`src/rtl/prog_loader.sv`:
```
// -----------------------------------------------------------------------------
// prog_loader
//   Program-load sequencer between a UART byte receiver and the core's program
//   memory. Parses a frame of LEN[7:0], LEN[15:8] and LEN payload bytes, then
//   writes the payload to program memory from address 0 upward. The core is
//   held in reset until a load completes successfully.
//
//   Optional feature macro: PROG_LOADER_CHECKSUM_EN
//     When defined, a trailing CHK byte must equal the XOR of all payload bytes.
//
// Parameters
//   AW        program memory address width (DEPTH = 2**AW bytes)
//   TIMEOUT   max clk cycles allowed between bytes once a load has started
//
// Ports
//   clk        in   system clock
//   rst        in   asynchronous active-low reset
//   rx_data    in   [7:0]  received byte
//   rx_valid   in   one-cycle strobe qualifying rx_data
//   load_req   in   one-cycle strobe, aborts/restarts a load (wins over rx_valid)
//   mem_we     out  program memory write enable pulse
//   mem_addr   out  [AW-1:0] write address (holds between writes)
//   mem_wdata  out  [7:0]    write data
//   cpu_rst    out  active-high core reset, low only after a successful load
//   loading    out  high while a frame is being received after LEN[7:0]
//   done       out  load completed successfully
//   err        out  load failed (oversize, timeout or checksum)
// -----------------------------------------------------------------------------
module prog_loader #(
    parameter int AW      = 8,
    parameter int TIMEOUT = 1_000_000
) (
    input  logic          clk,
    input  logic          rst,
    input  logic [7:0]    rx_data,
    input  logic          rx_valid,
    input  logic          load_req,
    output logic          mem_we,
    output logic [AW-1:0] mem_addr,
    output logic [7:0]    mem_wdata,
    output logic          cpu_rst,
    output logic          loading,
    output logic          done,
    output logic          err
);

    localparam int          DEPTH    = 2 ** AW;
    localparam int          TW       = (TIMEOUT > 1) ? $clog2(TIMEOUT + 1) : 1;
    localparam logic [TW-1:0] TMO_LAST = TW'(TIMEOUT - 1);
    localparam logic [16:0] DEPTH_L  = 17'(DEPTH);

`ifdef PROG_LOADER_CHECKSUM_EN
    typedef enum logic [2:0] {
        S_LEN_LO = 3'd0,
        S_LEN_HI = 3'd1,
        S_DATA   = 3'd2,
        S_CHK    = 3'd3,
        S_DONE   = 3'd4,
        S_ERR    = 3'd5
    } state_t;
`else
    typedef enum logic [2:0] {
        S_LEN_LO = 3'd0,
        S_LEN_HI = 3'd1,
        S_DATA   = 3'd2,
        S_DONE   = 3'd4,
        S_ERR    = 3'd5
    } state_t;
`endif

    state_t          state_q, state_d;
    logic [15:0]     len_q, len_d;
    // One bit wider than a full memory so a DEPTH-byte payload reaches len
    // without wrapping before the compare.
    logic [16:0]     count_q, count_d;
    logic [TW-1:0]   tmo_q, tmo_d;
    logic            mem_we_q, mem_we_d;
    logic [AW-1:0]   mem_addr_q, mem_addr_d;
    logic [7:0]      mem_wdata_q, mem_wdata_d;
    logic            cpu_rst_q, cpu_rst_d;
    logic            loading_q, loading_d;
    logic            done_q, done_d;
    logic            err_q, err_d;
    logic [15:0]     len_full_s;
    logic [16:0]     count_inc_s;
    logic            timed_s;
    logic            tmo_hit_s;
`ifdef PROG_LOADER_CHECKSUM_EN
    logic [7:0]      xor_q, xor_d;
`endif

    assign len_full_s  = {rx_data, len_q[7:0]};
    assign count_inc_s = count_q + 17'd1;
`ifdef PROG_LOADER_CHECKSUM_EN
    assign timed_s     = (state_q == S_LEN_HI) || (state_q == S_DATA) || (state_q == S_CHK);
`else
    assign timed_s     = (state_q == S_LEN_HI) || (state_q == S_DATA);
`endif
    assign tmo_hit_s   = timed_s && !rx_valid && (tmo_q == TMO_LAST);

    // Next-state, datapath and registered-output computation.
    always_comb begin
        state_d     = state_q;
        len_d       = len_q;
        count_d     = count_q;
        tmo_d       = tmo_q;
        mem_we_d    = 1'b0;
        mem_addr_d  = mem_addr_q;
        mem_wdata_d = mem_wdata_q;
`ifdef PROG_LOADER_CHECKSUM_EN
        xor_d       = xor_q;
`endif
        if (load_req) begin
            // Restart wins over a coincident byte, which is dropped.
            state_d = S_LEN_LO;
            len_d   = 16'd0;
            count_d = 17'd0;
`ifdef PROG_LOADER_CHECKSUM_EN
            xor_d   = 8'd0;
`endif
        end else if (tmo_hit_s) begin
            state_d = S_ERR;
        end else begin
            case (state_q)
                S_LEN_LO: begin
                    if (rx_valid) begin
                        len_d   = {8'd0, rx_data};
                        state_d = S_LEN_HI;
                    end else begin
                        state_d = S_LEN_LO;
                    end
                end
                S_LEN_HI: begin
                    if (rx_valid) begin
                        len_d   = len_full_s;
                        count_d = 17'd0;
`ifdef PROG_LOADER_CHECKSUM_EN
                        xor_d   = 8'd0;
`endif
                        if (len_full_s == 16'd0) begin
`ifdef PROG_LOADER_CHECKSUM_EN
                            state_d = S_CHK;
`else
                            state_d = S_DONE;
`endif
                        end else if ({1'b0, len_full_s} > DEPTH_L) begin
                            state_d = S_ERR;
                        end else begin
                            state_d = S_DATA;
                        end
                    end else begin
                        state_d = S_LEN_HI;
                    end
                end
                S_DATA: begin
                    if (rx_valid) begin
                        mem_we_d    = 1'b1;
                        mem_addr_d  = count_q[AW-1:0];
                        mem_wdata_d = rx_data;
                        count_d     = count_inc_s;
`ifdef PROG_LOADER_CHECKSUM_EN
                        xor_d       = xor_q ^ rx_data;
`endif
                        if (count_inc_s == {1'b0, len_q}) begin
`ifdef PROG_LOADER_CHECKSUM_EN
                            state_d = S_CHK;
`else
                            state_d = S_DONE;
`endif
                        end else begin
                            state_d = S_DATA;
                        end
                    end else begin
                        state_d = S_DATA;
                    end
                end
`ifdef PROG_LOADER_CHECKSUM_EN
                S_CHK: begin
                    if (rx_valid) begin
                        if (rx_data == xor_q) begin
                            state_d = S_DONE;
                        end else begin
                            state_d = S_ERR;
                        end
                    end else begin
                        state_d = S_CHK;
                    end
                end
`endif
                S_DONE:  state_d = S_DONE;
                S_ERR:   state_d = S_ERR;
                default: state_d = S_ERR;
            endcase
        end

        // Timeout counter restarts on every byte, on every state change and
        // outside the timed states.
        if (load_req || rx_valid || !timed_s || (state_d != state_q)) begin
            tmo_d = '0;
        end else begin
            tmo_d = tmo_q + TW'(1);
        end

        // Status outputs are registered images of the next state.
        cpu_rst_d = (state_d != S_DONE);
        done_d    = (state_d == S_DONE);
        err_d     = (state_d == S_ERR);
`ifdef PROG_LOADER_CHECKSUM_EN
        loading_d = (state_d == S_LEN_HI) || (state_d == S_DATA) || (state_d == S_CHK);
`else
        loading_d = (state_d == S_LEN_HI) || (state_d == S_DATA);
`endif
    end

    // State, datapath and output registers.
    always_ff @(posedge clk or negedge rst) begin
        if (!rst) begin
            state_q     <= S_LEN_LO;
            len_q       <= 16'd0;
            count_q     <= 17'd0;
            tmo_q       <= '0;
            mem_we_q    <= 1'b0;
            mem_addr_q  <= '0;
            mem_wdata_q <= 8'd0;
            cpu_rst_q   <= 1'b1;
            loading_q   <= 1'b0;
            done_q      <= 1'b0;
            err_q       <= 1'b0;
`ifdef PROG_LOADER_CHECKSUM_EN
            xor_q       <= 8'd0;
`endif
        end else begin
            state_q     <= state_d;
            len_q       <= len_d;
            count_q     <= count_d;
            tmo_q       <= tmo_d;
            mem_we_q    <= mem_we_d;
            mem_addr_q  <= mem_addr_d;
            mem_wdata_q <= mem_wdata_d;
            cpu_rst_q   <= cpu_rst_d;
            loading_q   <= loading_d;
            done_q      <= done_d;
            err_q       <= err_d;
`ifdef PROG_LOADER_CHECKSUM_EN
            xor_q       <= xor_d;
`endif
        end
    end

    assign mem_we    = mem_we_q;
    assign mem_addr  = mem_addr_q;
    assign mem_wdata = mem_wdata_q;
    assign cpu_rst   = cpu_rst_q;
    assign loading   = loading_q;
    assign done      = done_q;
    assign err       = err_q;

endmodule

```
`config.mk`:
```
export PLATFORM = ihp-sg13g2
export DESIGN_NAME = prog_loader
export DESIGN_NICKNAME = d
export VERILOG_FILES = /design/src/rtl/prog_loader.sv
export SDC_FILE = /design/constraint.sdc
export NUM_CORES = 1
export LEC_CHECK = 0
export BUFFER_PORTS_ARGS = -buffer_cell sg13g2_buf_2
export CORE_ASPECT_RATIO = 0.8
export CORE_MARGIN = 25
export CORE_UTILIZATION = 55
export CTS_CLUSTER_SIZE = 8
export DETAILED_ROUTE_END_ITERATION = 8
export GPL_TIMING_DRIVEN = 0
export PLACE_DENSITY = 0.76
export SLEW_MARGIN = 20
export SYNTH_ARGS = -nofsm -noshare
export SYNTH_HDL_FRONTEND = slang
export SYNTH_SLANG_ARGS = --single-unit
```
`constraint.sdc`:
```
create_clock -name clk -period 2.2 [get_ports clk]
set_input_delay 0.44 -clock clk [delete_from_list [all_inputs] [get_ports clk]]
set_output_delay 0.44 -clock clk [all_outputs]
set_load 0.01 [all_outputs]
```
======== Word-level counts from Yosys, hierarchy flattened ========
Cells that the tools add are included.
storage, ports and cells
  logic and storage cells ................. 76
  register bits ........................... 77
  output and inout bits ................... 21
cells by class
  muxes and demuxes ....................... 24
  order comparisons ....................... 1
  add/sub/neg operators ................... 2
  reduce and logical (&&, ||, !) cells .... 19
  equal/unequal tests ..................... 16
  bitwise logic cells ..................... 2
operators with widths
  operator                                                                           number
  17-bit 2-to-1 mux                                                                  4
  16-bit 2-to-1 mux                                                                  4
  17-bit one-hot mux with 2 select lines                                             1
  16-bit one-hot mux with 2 select lines                                             1
  3-bit 2-to-1 mux                                                                   7
  20-bit by 1-bit adder with 20-bit output (second input constant)                   1
  20-bit equality test (second input constant)                                       1
  20-bit 2-to-1 mux                                                                  1
  17-bit by 1-bit adder with 17-bit output (second input constant)                   1
  17-bit by 16-bit equality test with 1-bit output                                   1
  16-bit by 9-bit greater-than comparator with 1-bit output (second input constant)  1
  16-bit logical NOT                                                                 1
  4-bit AND reduction                                                                4
  3-bit != test (second input constant)                                              4
  3-bit one-hot mux with 4 select lines                                              1
  3-bit equality test (second input constant)                                        3
  3-bit by 1-bit equality test with 1-bit output (second input constant)             2
  3-bit by 2-bit equality test with 1-bit output (second input constant)             2
  3-bit nonzero test                                                                 2
  1-bit logical OR                                                                   5
  1-bit 2-to-1 mux                                                                   5
  2-bit != test (second input constant)                                              2
  2-bit nonzero test                                                                 2
  3-bit logical NOT                                                                  1
  other kinds (4)                                                                    7

======== Longest topological paths before layout ========
Gate-level depths: netlist of run 1.
  word-level depth ........................ 10
  gate-level depth with buffers ........... 10

======== Worst setup path after synthesis of run 1 ========
Ideal clock, no wire load.
  path kind ............................... input to register
  start ................................... input port rx_valid
  end ..................................... register tmo_q[10]
  arrival ................................. 1.443 ns
  stages on the path ...................... 9
  setup slack ............................. 0.633 ns
  library setup time ...................... 0.124 ns
  cell sequence ........................... buf_1 > nor4_1 > and4_1 > and4_1 > nor2_1 > a21oi_1 > nand2b_1 > buf_1 > nor2_1
between the ends
  cells in the longest elaborated chain, start to end .. 8
  elaborated cells on any way between the ends .. 14
ends and longest elaborated chain
  item                                                                           RTL line  text
  start, declared                                                                36        input logic rx_valid,
  branches (longest 6 deep; another with 3-bit one-hot mux with 4 select lines)  -
  1-bit logical OR *                                                             198       if (load_req || rx_valid || !timed_s || (state_d != state_q)) begin
  20-bit 2-to-1 mux *                                                            198
  net tmo_d[10]                                                                  76        logic [TW-1:0] tmo_q, tmo_d;
  end signal, assigned                                                           236       tmo_q <= tmo_d;
  end, declared                                                                  76
Mark *: on every way through the listed nets, which the timed path passes.
A chain may end at the register's enable or synchronous reset.

======== Worst setup path after layout of run 1 ========
  start ................................... register count_q[1]
  end ..................................... register done_q, in the netlist done
between the ends
  cells in the longest elaborated chain, start to end .. 8
ends and longest elaborated chain
  item                                              RTL line  text
  start, declared                                   75        logic [16:0] count_q, count_d;
  start signal, assigned                            235       count_q <= count_d;
  17-bit by 1-bit adder with 17-bit output          93        assign count_inc_s = count_q + 17'd1;
  17-bit by 16-bit equality test with 1-bit output  164       if (count_inc_s == {1'b0, len_q}) begin
  3-bit 2-to-1 mux                                  164
  3-bit 2-to-1 mux                                  156       if (rx_valid) begin
  3-bit one-hot mux with 4 select lines             124       case (state_q)
  3-bit 2-to-1 mux                                  121       end else if (tmo_hit_s) begin
  3-bit 2-to-1 mux                                  113       if (load_req) begin
  3-bit equality test                               206       done_d = (state_d == S_DONE);
  net done_d                                        82        logic done_q, done_d;
  end signal, assigned                              242       done_q <= done_d;
  end, declared                                     82
The timed path passes the listed nets, and every way through them passes these cells.

==> impl_metrics.csv, run 1 <==
group,metric,value,unit
final_layout,final_nets,543,
worst_setup_path,critical_path_class,"flip-flop to flip-flop",
sta,drv_fanout,1,
sta,slew_of_the_pin_with_the_lowest_slew_margin,0.506,ns
power_and_ir_drop,pwr-share-seq,64.3,%
place,place.gp.congestion,0.487,
sta,period_share,90.7,%
cts,cts.sinks,77,
final_layout,register_area,0.00377,mm²
worst_setup_path,setup.worst_path.start_class,"flip-flop",
sta,totalNegativeSetupSlack,0,ns
synthesis,syn_nets,464,
synthesis,synth_cells,452,
cts,clock_transition_at_the_registers_of_the_reported_paths,0.03,ns
sta,setup_viol_count_final,0,
floorplan,fp-row-count,27,
detailed_routing,finalWirelength,14.0,mm
synthesis,yosys_warnings,1,
synthesis,synth_area,0.00750,mm²
floorplan,fp.coreArea,0.0133,mm²
synthesis,ys_ff_latch,77,
cts,cts.path.max_buffers,2,
worst_setup_path,cp.required,2.41,ns
cts,tritoncts,"done",
place,detailedPlace.worstSlack,0.229,ns
detailed_routing,drt_first_iter_violations,252,
detailed_routing,detail_route.first_pass.iterations,4,
grt,maximum_number_of_pins_on_one_net_before_global_route_repair,17,
min_path,min-delay-path-class,"flip-flop to flip-flop",
floorplan,floorplan.tapcells,0,
detailed_routing,metal3RoutedLength,6.63,mm
detailed_routing,total_via_count_after_detailed_routing,3406,
grt,first_global_vias,3560,
final_layout,diodes,0,
power_and_ir_drop,power_report.internal_total,2550,µW
detailed_routing,drc_errors,0,
sta,fmaxAchievable,501,MHz
worst_setup_path,category_of_the_worst_setup_path_capture_point,"flip-flop",
grt,antenna_found_initial,0,
synthesis,ys_dominant_reg_cell,"dfrbpq_1",
power_and_ir_drop,netSwitchingPower,483,µW
status,violations,"fanout limit",
detailed_routing,average_wire_per_standard_cell,26.3,µm
grt,grt_util_all_layers,7.04,%
cts,clk_latency,0.33,ns
sta,final_period_minus_worst_setup_slack,1.99,ns
final_layout,multi_input_area,0.00327,mm²
worst_setup_path,timing.critical_path.arrival,2.21,ns
floorplan,initial_utilization,56.5,%
worst_setup_path,cp_max_fo,8,
cts,post_cts_resize_count,0,
sta,final.setup_skew,0.00520,ns
place,portBuffers,30,
job,drv.max_cap_violation_count,0,
synthesis,yosysSeqAreaShare,50.3,%
cts,h_tree_depth,4,
sta,final_critical_path_setup_slack,0.206,ns
synthesis,synth_area_per_cell,16.6,µm²
final_layout,post_route_cells_drive_above_1_share,10.7,%
sta,timing.slew.headroom,79.8,%
cts,cts-root-buf,"buf_4",
detailed_routing,detail-route-antenna-nets,0,
synthesis,count_of_cell_types_in_the_netlist,31,
detailed_routing,metal2_length,6.95,mm
detailed_routing,metal4_routed_wl,409,µm
power_and_ir_drop,clockPowerShare,30.3,%
power_and_ir_drop,fin_total_pwr,3030,µW
power_and_ir_drop,power-per-cell-area,361,mW/mm²
final_layout,fillerInstances,691,
power_and_ir_drop,vdd.ir_drop.worst,0.00328,V
floorplan,design.die.area,0.0279,mm²
cts,number_of_buffers_inserted_for_hold_repair_after_clock_tree_synthesis,0,
place,post-dp-hpwl,10.7,mm
floorplan,pin_count,33,
cts,post-cts-setup-buffer-count,0,
sta,final_hold_viol_count,0,
floorplan,die_h,154,µm
final_layout,layout-area-overhead-vs-synth,12.0,%
power_and_ir_drop,switching_fraction_of_total_power,15.9,%
status,outcome,"complete, but fails checks",
sta,drv_slew,0,
sta,grt_setup_unrepaired,"no",
grt,globalRoute.totalOverflow,0,
power_and_ir_drop,comb_power_share,5.4,%
cts,cts_buffers,17,
floorplan,die_width,181,µm
grt,first_pass_grt_wire_length,22.9,mm
power_and_ir_drop,static-leakage-power,0.344,µW
detailed_routing,avgViaCountPerCell,6.40,
## power by group through the flow
stage / Sequential, µW / Combinational [µW] / Clock, µW
floorplan: 1970 / 86.6 / 0
detailed placement: 1970 / 164 / 0
finish: 1950 / 165 / 920
global placement: 1970 / 150 / 0
global route: 1950 / 184 / 989
CTS: 1950 / 165 / 938
## kinds of logic (layout without fill, tap and decap cells)
kind of cell	Yosys count	after routing	share of synthesized area (%)
compound gates	72	72	9.29
xor+xnor	33	33	6.39
buf+inv	60	140	6.07
flops	77	77	50.3
mux	18	18	4.40
simple gates	192	192	23.5
## metal layers
layer	global-route usage [%]	up-vias	part of all wire, %
Metal1	-	1769	-
Metal2	17.1	1556	50
Metal3	11.7	81	47
Metal4	0	0	2.9
Metal5	0	-	0
## metrics by stage
step	cells	instance area (µm²)	utilization [%]	hold slack, ns
after floorplan	452	7500	-	0.281
after global placement	482	7770	58.5	0.275
after detailed placement	512	7990	60.2	0.277
after CTS	532	8400	63.2	0.287
after global routing	532	8400	63.2	0.297
final	532	8400	63.2	0.285
## state kept, by name (all words and copies together), names as in the netlist
name and count:
state_q 3, err 1, loading 1, len_q 16, mem_we 1, mem_wdata 8
cpu_rst 1, tmo_q 20, mem_addr 8, count_q 17, done 1
## worst max-delay path: stages, from the launching register on
cell,delay (ns)
dfrbpq_1,0.19
buf_8,0.08
buf_1,0.16
nand3_1,0.12
buf_4,0.10
nor3_1,0.11
buf_2,0.13
buf_1,0.18
nand2_1,0.13
mux2_1,0.15
or4_1,0.25
o21ai_1,0.16
and2_1,0.13
## cells in the mapped netlist, types with 7 or more instances
master | instances | area [µm²]
a21oi_1 | 24 | 218
a22oi_1 | 10 | 108
and2_1 | 10 | 90.7
and4_1 | 10 | 145
buf_1 | 30 | 218
dfrbpq_1 | 77 | 3770
inv_1 | 23 | 125
mux2_1 | 16 | 290
nand2_1 | 42 | 305
nand2b_1 | 7 | 63.5
nand3_1 | 20 | 181
nand3b_1 | 8 | 102
nand4_1 | 13 | 142
nor2_1 | 45 | 327
nor2b_1 | 9 | 81.6
nor3_1 | 8 | 72.6
nor4_1 | 7 | 76.2
o21ai_1 | 33 | 299
xnor2_1 | 15 | 218
xor2_1 | 18 | 261
## cells in the final DEF (no fill, tap or decap), drive strengths merged
cell type	n
a221oi	4
a22oi	10
nor3	8
nand4	13
inv	26
xnor2	15
o21ai	33
nand2b	7
or4	5
nor4	8
or2	1
buf	114
a21oi	24
nor2	45
nand3b	8
a21o	1
nand3	20
and3	5
mux2	18
dfrbpq	77
nand2	42
or3	1
and2	10
nor2b	9
and4	10
xor2	18
## path summary, 6_finish.rpt
path | start | to | slack [ns] | cells after the start
max | count_q[1] | done | 0.21 | 12
min | mem_addr[6] | mem_addr[6] | 0.29 | 2
max reg2reg | count_q[1] | done | 0.21 | 12
min reg2reg | mem_addr[6] | mem_addr[6] | 0.29 | 2
max in group asynchronous | rst | count_q[16] | 1.20 | 4
min in group asynchronous | rst | len_q[9] | 0.57 | 3
## cell type report
class,count,share of cell area (%)
Multi-Input combinational cell,315,39.0
Buffer,37,3.93
Clock buffer,17,4.67
Sequential cell,77,44.9
Timing Repair Buffer,60,5.83
Inverter,23,1.49
Clock inverter,3,0.194
(Power assumes the default switching activity.)
==> inputs of run 2 (changes only) <==
Settings changed: REMOVE_ABC_BUFFERS set to 1.
==> impl_metrics.csv, run 2 (synthesized netlist as in run 1, its figures left out) <==
group,metric,value,unit
status,outcome,"complete, but fails checks",
status,violations,"fanout limit",
place,portBuffers,32,
sta,final.setup_skew,0.00599,ns
floorplan,fp-row-count,27,
worst_setup_path,reg2reg_slack,0.22,ns
grt,antenna_found_initial,0,
floorplan,floorplan.tapcells,0,
power_and_ir_drop,static-leakage-power,0.365,µW
sta,drv_fanout,1,
detailed_routing,detail-route-antenna-nets,0,
floorplan,fp.coreArea,0.0133,mm²
cts,cts.path.max_buffers,2,
final_layout,reg.largest.list,"tmo_q: 20 flops, count_q: 17 flops, len_q: 16 flops",
power_and_ir_drop,vdd.ir_drop.worst,0.00356,V
floorplan,die_h,154,µm
final_layout,post_route_cells_drive_above_1_share,10.7,%
final_layout,flip_flop_count_of_the_largest_register_after_layout,20,
sta,grt_setup_unrepaired,"no",
final_layout,final_nets,516,
min_path,min-delay-start,"mem_addr[3]",
min_path,min-delay-path-class,"flip-flop to flip-flop",
power_and_ir_drop,power-per-cell-area,370,mW/mm²
cts,clock_transition_at_the_registers_of_the_reported_paths,0.03,ns
detailed_routing,average_wire_per_standard_cell,27.1,µm
floorplan,die_width,181,µm
detailed_routing,metal4_routed_wl,223,µm
sta,fmaxAchievable,506,MHz
detailed_routing,detail_route.first_pass.iterations,4,
sta,drv_slew,0,
cts,number_of_buffers_inserted_for_hold_repair_after_clock_tree_synthesis,0,
worst_setup_path,cp_max_fo,8,
detailed_routing,finalWirelength,13.7,mm
detailed_routing,metal3RoutedLength,6.30,mm
worst_setup_path,critical_path_class,"flip-flop to flip-flop",
final_layout,final_design_area_no_fill,0.00815,mm²
floorplan,pin_count,33,
place,post-dp-hpwl,10.4,mm
grt,globalRoute.totalOverflow,0,
min_path,whs_path_depth,2,
sta,period_share,89.8,%
final_layout,fillerInstances,661,
cts,tritoncts,"done",
cts,cts_buffers,17,
cts,cts-root-buf,"buf_4",
sta,timing.slew.headroom,86.3,%
final_layout,most-common-layout-cells,"dfrbpq_1, nor2_1, nand2_1",
cts,h_tree_depth,4,
detailed_routing,avgViaCountPerCell,6.56,
final_layout,layout-area-overhead-vs-synth,8.71,%
final_layout,layout.cells.most_common,"dfrbpq_1",
detailed_routing,drt_first_iter_violations,270,
detailed_routing,metal2_length,7.14,mm
sta,setup_viol_count_final,0,
sta,slew_of_the_pin_with_the_lowest_slew_margin,0.345,ns
worst_setup_path,ff2ff_path_depth,10,
sta,totalNegativeSetupSlack,0,ns
sta,final_period_minus_worst_setup_slack,1.98,ns
floorplan,initial_utilization,56.5,%
place,detailed_place.area,0.00772,mm²
place,place.gp.congestion,0.497,
cts,cts.sinks,77,
grt,maximum_number_of_pins_on_one_net_before_global_route_repair,17,
sta,final_hold_viol_count,0,
worst_setup_path,cp.required,2.41,ns
grt,first_pass_grt_wire_length,22.0,mm
worst_setup_path,rr_endpoint,"cpu_rst",
final_layout,diodes,0,
worst_setup_path,timing.rr.start,"count_q[1]",
grt,grt_util_all_layers,6.80,%
cts,clk_latency,0.33,ns
worst_setup_path,timing.critical_path.arrival,2.18,ns
grt,first_global_vias,3403,
min_path,hold-path-endpoint,"mem_addr[3]",
worst_setup_path,category_of_the_worst_setup_path_capture_point,"flip-flop",
worst_setup_path,setup.worst_path.start_class,"flip-flop",
detailed_routing,drc_errors,0,
floorplan,design.die.area,0.0279,mm²
detailed_routing,total_via_count_after_detailed_routing,3313,
final_layout,registers.top_by_ff_count,"tmo_q",
job,drv.max_cap_violation_count,0,
run 2: cell count changes in the layout (fill, tap and decap cells not counted), sizes merged:
cell,change
buf,-27
run 2: power breakdown:
group	switching, µW	internal, µW
clock	354	551
combinational	97.3	62.0
sequential	18.3	1940
total	470	2550
run 2: metal layers:
| layer | vias up | GRT usage (%) | part of all wire [%] |
|---|---|---|---|
| Metal1 | 1716 | - | - |
| Metal5 | - | 0 | 0 |
| Metal2 | 1547 | 16.8 | 52 |
| Metal4 | 0 | 0.0484 | 1.6 |
| Metal3 | 50 | 11.1 | 46 |
run 2: worst max-delay path: stages (launching register included):
cell and delay (ns):
dfrbpq_1 0.21, buf_1 0.17, nand3_1 0.16, buf_1 0.19, nor3_2 0.20, buf_1 0.21, nand4_1 0.13, nand3b_1 0.10
nand4_1 0.12, o21ai_1 0.20, and2_1 0.15
run 2: stage by stage:
stage	setup WS (ns)	util (%)	std cells	total power [µW]	hold WS, ns
after CTS	0.0744	61.2	503	3030	0.289
after floorplan	0.165	-	415	2050	0.281
after global routing	0.0364	61.4	505	3110	0.302
after detailed placement	0.155	58.2	483	2130	0.279
after global placement	-0.619	56.2	447	2110	0.272
final	0.224	61.4	505	3020	0.287
run 2: repair_timing:
item / in CTS / in global routing
endpoints found under the setup margin: 0 / 4
gates resized for setup: 0 / 1
setup buffers: 0 / 2
run 2: layout make-up:
cell class | count | area [µm²] | share of cell area, %
Sequential cell | 77 | 3770 | 46.3
Clock inverter | 3 | 16.3 | 0.200
Clock buffer | 17 | 392 | 4.81
Timing Repair Buffer | 70 | 568 | 6.97
Inverter | 23 | 125 | 1.54
Multi-Input combinational cell | 315 | 3280 | 40.2
run 2: worst max path at each step:
stage / from / endpoint
2_1_floorplan: load_req / count_q[16]
3_3_place_gp: load_req / count_q[16]
3_5_place_dp: count_q[1] / done
4_1_cts: count_q[1] / cpu_rst
5_1_grt: count_q[1] / cpu_rst
6_report: count_q[1] / cpu_rst
==> inputs of run 3 (changes only) <==
Settings changed: ABC_AREA set to 1, PLACE_DENSITY 0.76 to 0.77.
Clock period 2.2 ns to 2.1 ns, I/O delays scaled along.
==> impl_metrics.csv, run 3 <==
group,metric,value,unit
detailed_routing,detail_route.first_pass.iterations,4,
final_layout,final_nets,548,
grt,first_pass_grt_wire_length,21.0,mm
synthesis,synth_area,0.00710,mm²
cts,cts.sinks,77,
synthesis,top_cells_by_count_synth,"nand2_1, dfrbpq_1, inv_1",
power_and_ir_drop,power_report.internal_total,2790,µW
synthesis,synth_area_per_cell,16.2,µm²
final_layout,flip_flop_count_of_the_largest_register_after_layout,20,
floorplan,floorplan.tapcells,0,
worst_setup_path,critical_path_class,"flip-flop to flip-flop",
synthesis,ys_dominant_reg_cell,"dfrbpq_1",
detailed_routing,metal4_routed_wl,422,µm
final_layout,instances_no_fill,537,
final_layout,post-route-util,66.9,%
synthesis,synth_most_common_cell,"nand2_1",
sta,drv_fanout,1,
power_and_ir_drop,static-leakage-power,0.308,µW
sta,drv_slew,0,
cts,cts_buffers,17,
cts,tritoncts,"done",
floorplan,die_h,152,µm
synthesis,synth.largest_area_cell,"dfrbpq_1",
detailed_routing,average_wire_per_standard_cell,24.5,µm
final_layout,registers.top_by_ff_count,"tmo_q",
grt,grt_util_all_layers,6.77,%
floorplan,fp.coreArea,0.0124,mm²
power_and_ir_drop,vdd.ir_drop.worst,0.00579,V
final_layout,diodes,0,
sta,final.setup_skew,0.00423,ns
floorplan,pin_count,33,
worst_setup_path,timing.critical_path.arrival,2.37,ns
worst_setup_path,cp.required,2.32,ns
synthesis,synth.top_cells.by_area,"dfrbpq_1, nand2_1, xnor2_1, inv_1, o21ai_1",
power_and_ir_drop,clockPowerShare,28.1,%
sta,final_critical_path_setup_slack,-0.0526,ns
floorplan,design.die.area,0.0268,mm²
status,outcome,"complete, but fails checks",
worst_setup_path,cp_max_fo,8,
power_and_ir_drop,netSwitchingPower,594,µW
detailed_routing,drc_errors,0,
power_and_ir_drop,switching_fraction_of_total_power,17.6,%
floorplan,fp-row-count,26,
synthesis,synth_cells,439,
detailed_routing,drt_first_iter_violations,187,
power_and_ir_drop,pwr-share-seq,62.4,%
power_and_ir_drop,power-per-cell-area,407,mW/mm²
cts,cts.path.max_buffers,2,
worst_setup_path,setup.worst_path.start_class,"flip-flop",
place,place.gp.congestion,0.482,
power_and_ir_drop,fin_total_pwr,3380,µW
detailed_routing,total_via_count_after_detailed_routing,3240,
grt,first_global_vias,3321,
detailed_routing,finalWirelength,13.2,mm
place,portBuffers,32,
place,post-dp-hpwl,9.54,mm
cts,number_of_buffers_inserted_for_hold_repair_after_clock_tree_synthesis,0,
grt,antenna_found_initial,0,
synthesis,ys_ff_latch,77,
detailed_routing,detail-route-antenna-nets,0,
sta,period_share,103,%
cts,cts-root-buf,"buf_4",
final_layout,layout.cells.most_common,"dfrbpq_1",
synthesis,synthDominantCellAreaShare,53.1,%
synthesis,yosys_warnings,1,
sta,final_hold_viol_count,0,
final_layout,most-common-layout-cells,"dfrbpq_1, nand2_1, inv_1",
sta,slew_of_the_pin_with_the_lowest_slew_margin,0.367,ns
final_layout,reg.largest.list,"tmo_q: 20 flops, count_q: 17 flops, len_q: 16 flops",
sta,final_period_minus_worst_setup_slack,2.15,ns
grt,globalRoute.totalOverflow,0,
final_layout,register_area,0.00378,mm²
detailed_routing,avgViaCountPerCell,6.03,
detailed_routing,metal3RoutedLength,5.64,mm
final_layout,post_route_cells_drive_above_1_share,23.3,%
floorplan,die_width,177,µm
final_layout,layout-area-overhead-vs-synth,17.0,%
worst_setup_path,category_of_the_worst_setup_path_capture_point,"flip-flop",
sta,grt_setup_unrepaired,"yes",
sta,timing.slew.headroom,85.4,%
synthesis,count_of_cell_types_in_the_netlist,24,
detailed_routing,metal2_length,7.12,mm
cts,clock_transition_at_the_registers_of_the_reported_paths,0.03,ns
final_layout,fillerInstances,583,
cts,h_tree_depth,4,
final_layout,multi_input_area,0.00296,mm²
cts,clk_latency,0.33,ns
min_path,min-delay-path-class,"flip-flop to flip-flop",
job,drv.max_cap_violation_count,0,
status,violations,"fanout limit, setup timing",
power_and_ir_drop,comb_power_share,9.5,%
synthesis,yosysSeqAreaShare,53.1,%
place,place.detailed.instances,492,
grt,maximum_number_of_pins_on_one_net_before_global_route_repair,17,
sta,fmaxAchievable,465,MHz
floorplan,initial_utilization,57.2,%
sta,setup_viol_count_final,22,
run 3: cell count changes in the layout (fill, tap and decap cells not counted), sizes merged, moves of 8 or more:
cell and delta:
nor2b +18, buf +20, nand2 +49, nor2 -22, a22oi -9, inv +35, xor2 -13, mux2 -10
nand3b -8, and2 -9, xnor2 +9, and4 -10
run 3: cell type report:
type                            count  area share, %
Sequential cell                    77           45.5
Multi-Input combinational cell    292           35.6
Timing Repair Buffer               90           10.1
Clock buffer                       17           4.72
Inverter                           58           3.89
Clock inverter                      3          0.197
run 3: worst max-delay path: stages (launching register included):
cell	delay [ns]
dfrbpq_2	0.21
inv_4	0.04
nor3_2	0.13
nand3_1	0.15
nor3_2	0.14
nand3_1	0.15
nor3_2	0.17
nand3_1	0.18
nand2_1	0.09
nand2_2	0.07
nand2_2	0.04
nand3_1	0.12
nor2b_2	0.08
nand3_1	0.09
nand2_2	0.06
nand3_1	0.08
nand2_2	0.06
buf_8	0.09
buf_16	0.08
nor2b_2	0.03
run 3: per-stage QoR:
stage	area, µm²	setup TNS, ns	setup slack [ns]	hold slack (ns)
6_report	8310	-0.935	-0.0526	0.287
5_1_grt	8310	-5.24	-0.228	0.268
4_1_cts	8100	-0.324	-0.0299	0.268
3_5_place_dp	7510	-9.85	-0.644	0.280
3_3_place_gp	7270	-24.88	-0.597	0.277
2_1_floorplan	6980	0	0.106	0.278
run 3: worst paths after layout:
path,cells past startpoint,slack [ns],to,startpoint
worst min-delay path,2,0.29,mem_addr[3],mem_addr[3]
min in group asynchronous,2,0.41,mem_we,rst
worst max register to register,19,-0.05,tmo_q[13],count_q[2]
worst min register to register,2,0.29,mem_addr[3],mem_addr[3]
worst max-delay path,19,-0.05,tmo_q[13],count_q[2]
max in group asynchronous,5,0.90,len_q[14],rst
run 3: per-layer routing:
| metal | vias to the layer above | GRT usage, % | part of all wire [%] |
|---|---|---|---|
| Metal1 | 1681 | - | - |
| Metal2 | 1490 | 17.0 | 54 |
| Metal3 | 69 | 10.7 | 43 |
| Metal4 | 0 | 0 | 3.2 |
| Metal5 | - | 0 | 0 |
run 3: cell families (layout without fill, tap and decap cells):
kind of cell    Yosys count  after routing  synth area share, %
flops                    77             77                 53.1
buf+inv                  70            168                 6.13
simple gates            202            202                 25.9
mux                       8              8                 2.04
xor+xnor                 29             29                 5.93
compound gates           53             53                 6.85
run 3: timing repair:
| action | CTS | global route |
|---|---|---|
| pin swaps | 10 | 15 |
| resized for setup | 20 | 20 |
| setup buffers | 11 | 15 |
| endpoints found under the setup margin | 26 | 26 |
run 3: power by group through the flow:
| stage | logic (µW) | clock network (µW) | registers [µW] |
|---|---|---|---|
| 6_report | 321 | 951 | 2110 |
| 5_1_grt | 355 | 1040 | 2110 |
| 4_1_cts | 285 | 973 | 2110 |
| 3_5_place_dp | 268 | 0 | 2130 |
| 3_3_place_gp | 240 | 0 | 2130 |
| 2_1_floorplan | 156 | 0 | 2130 |
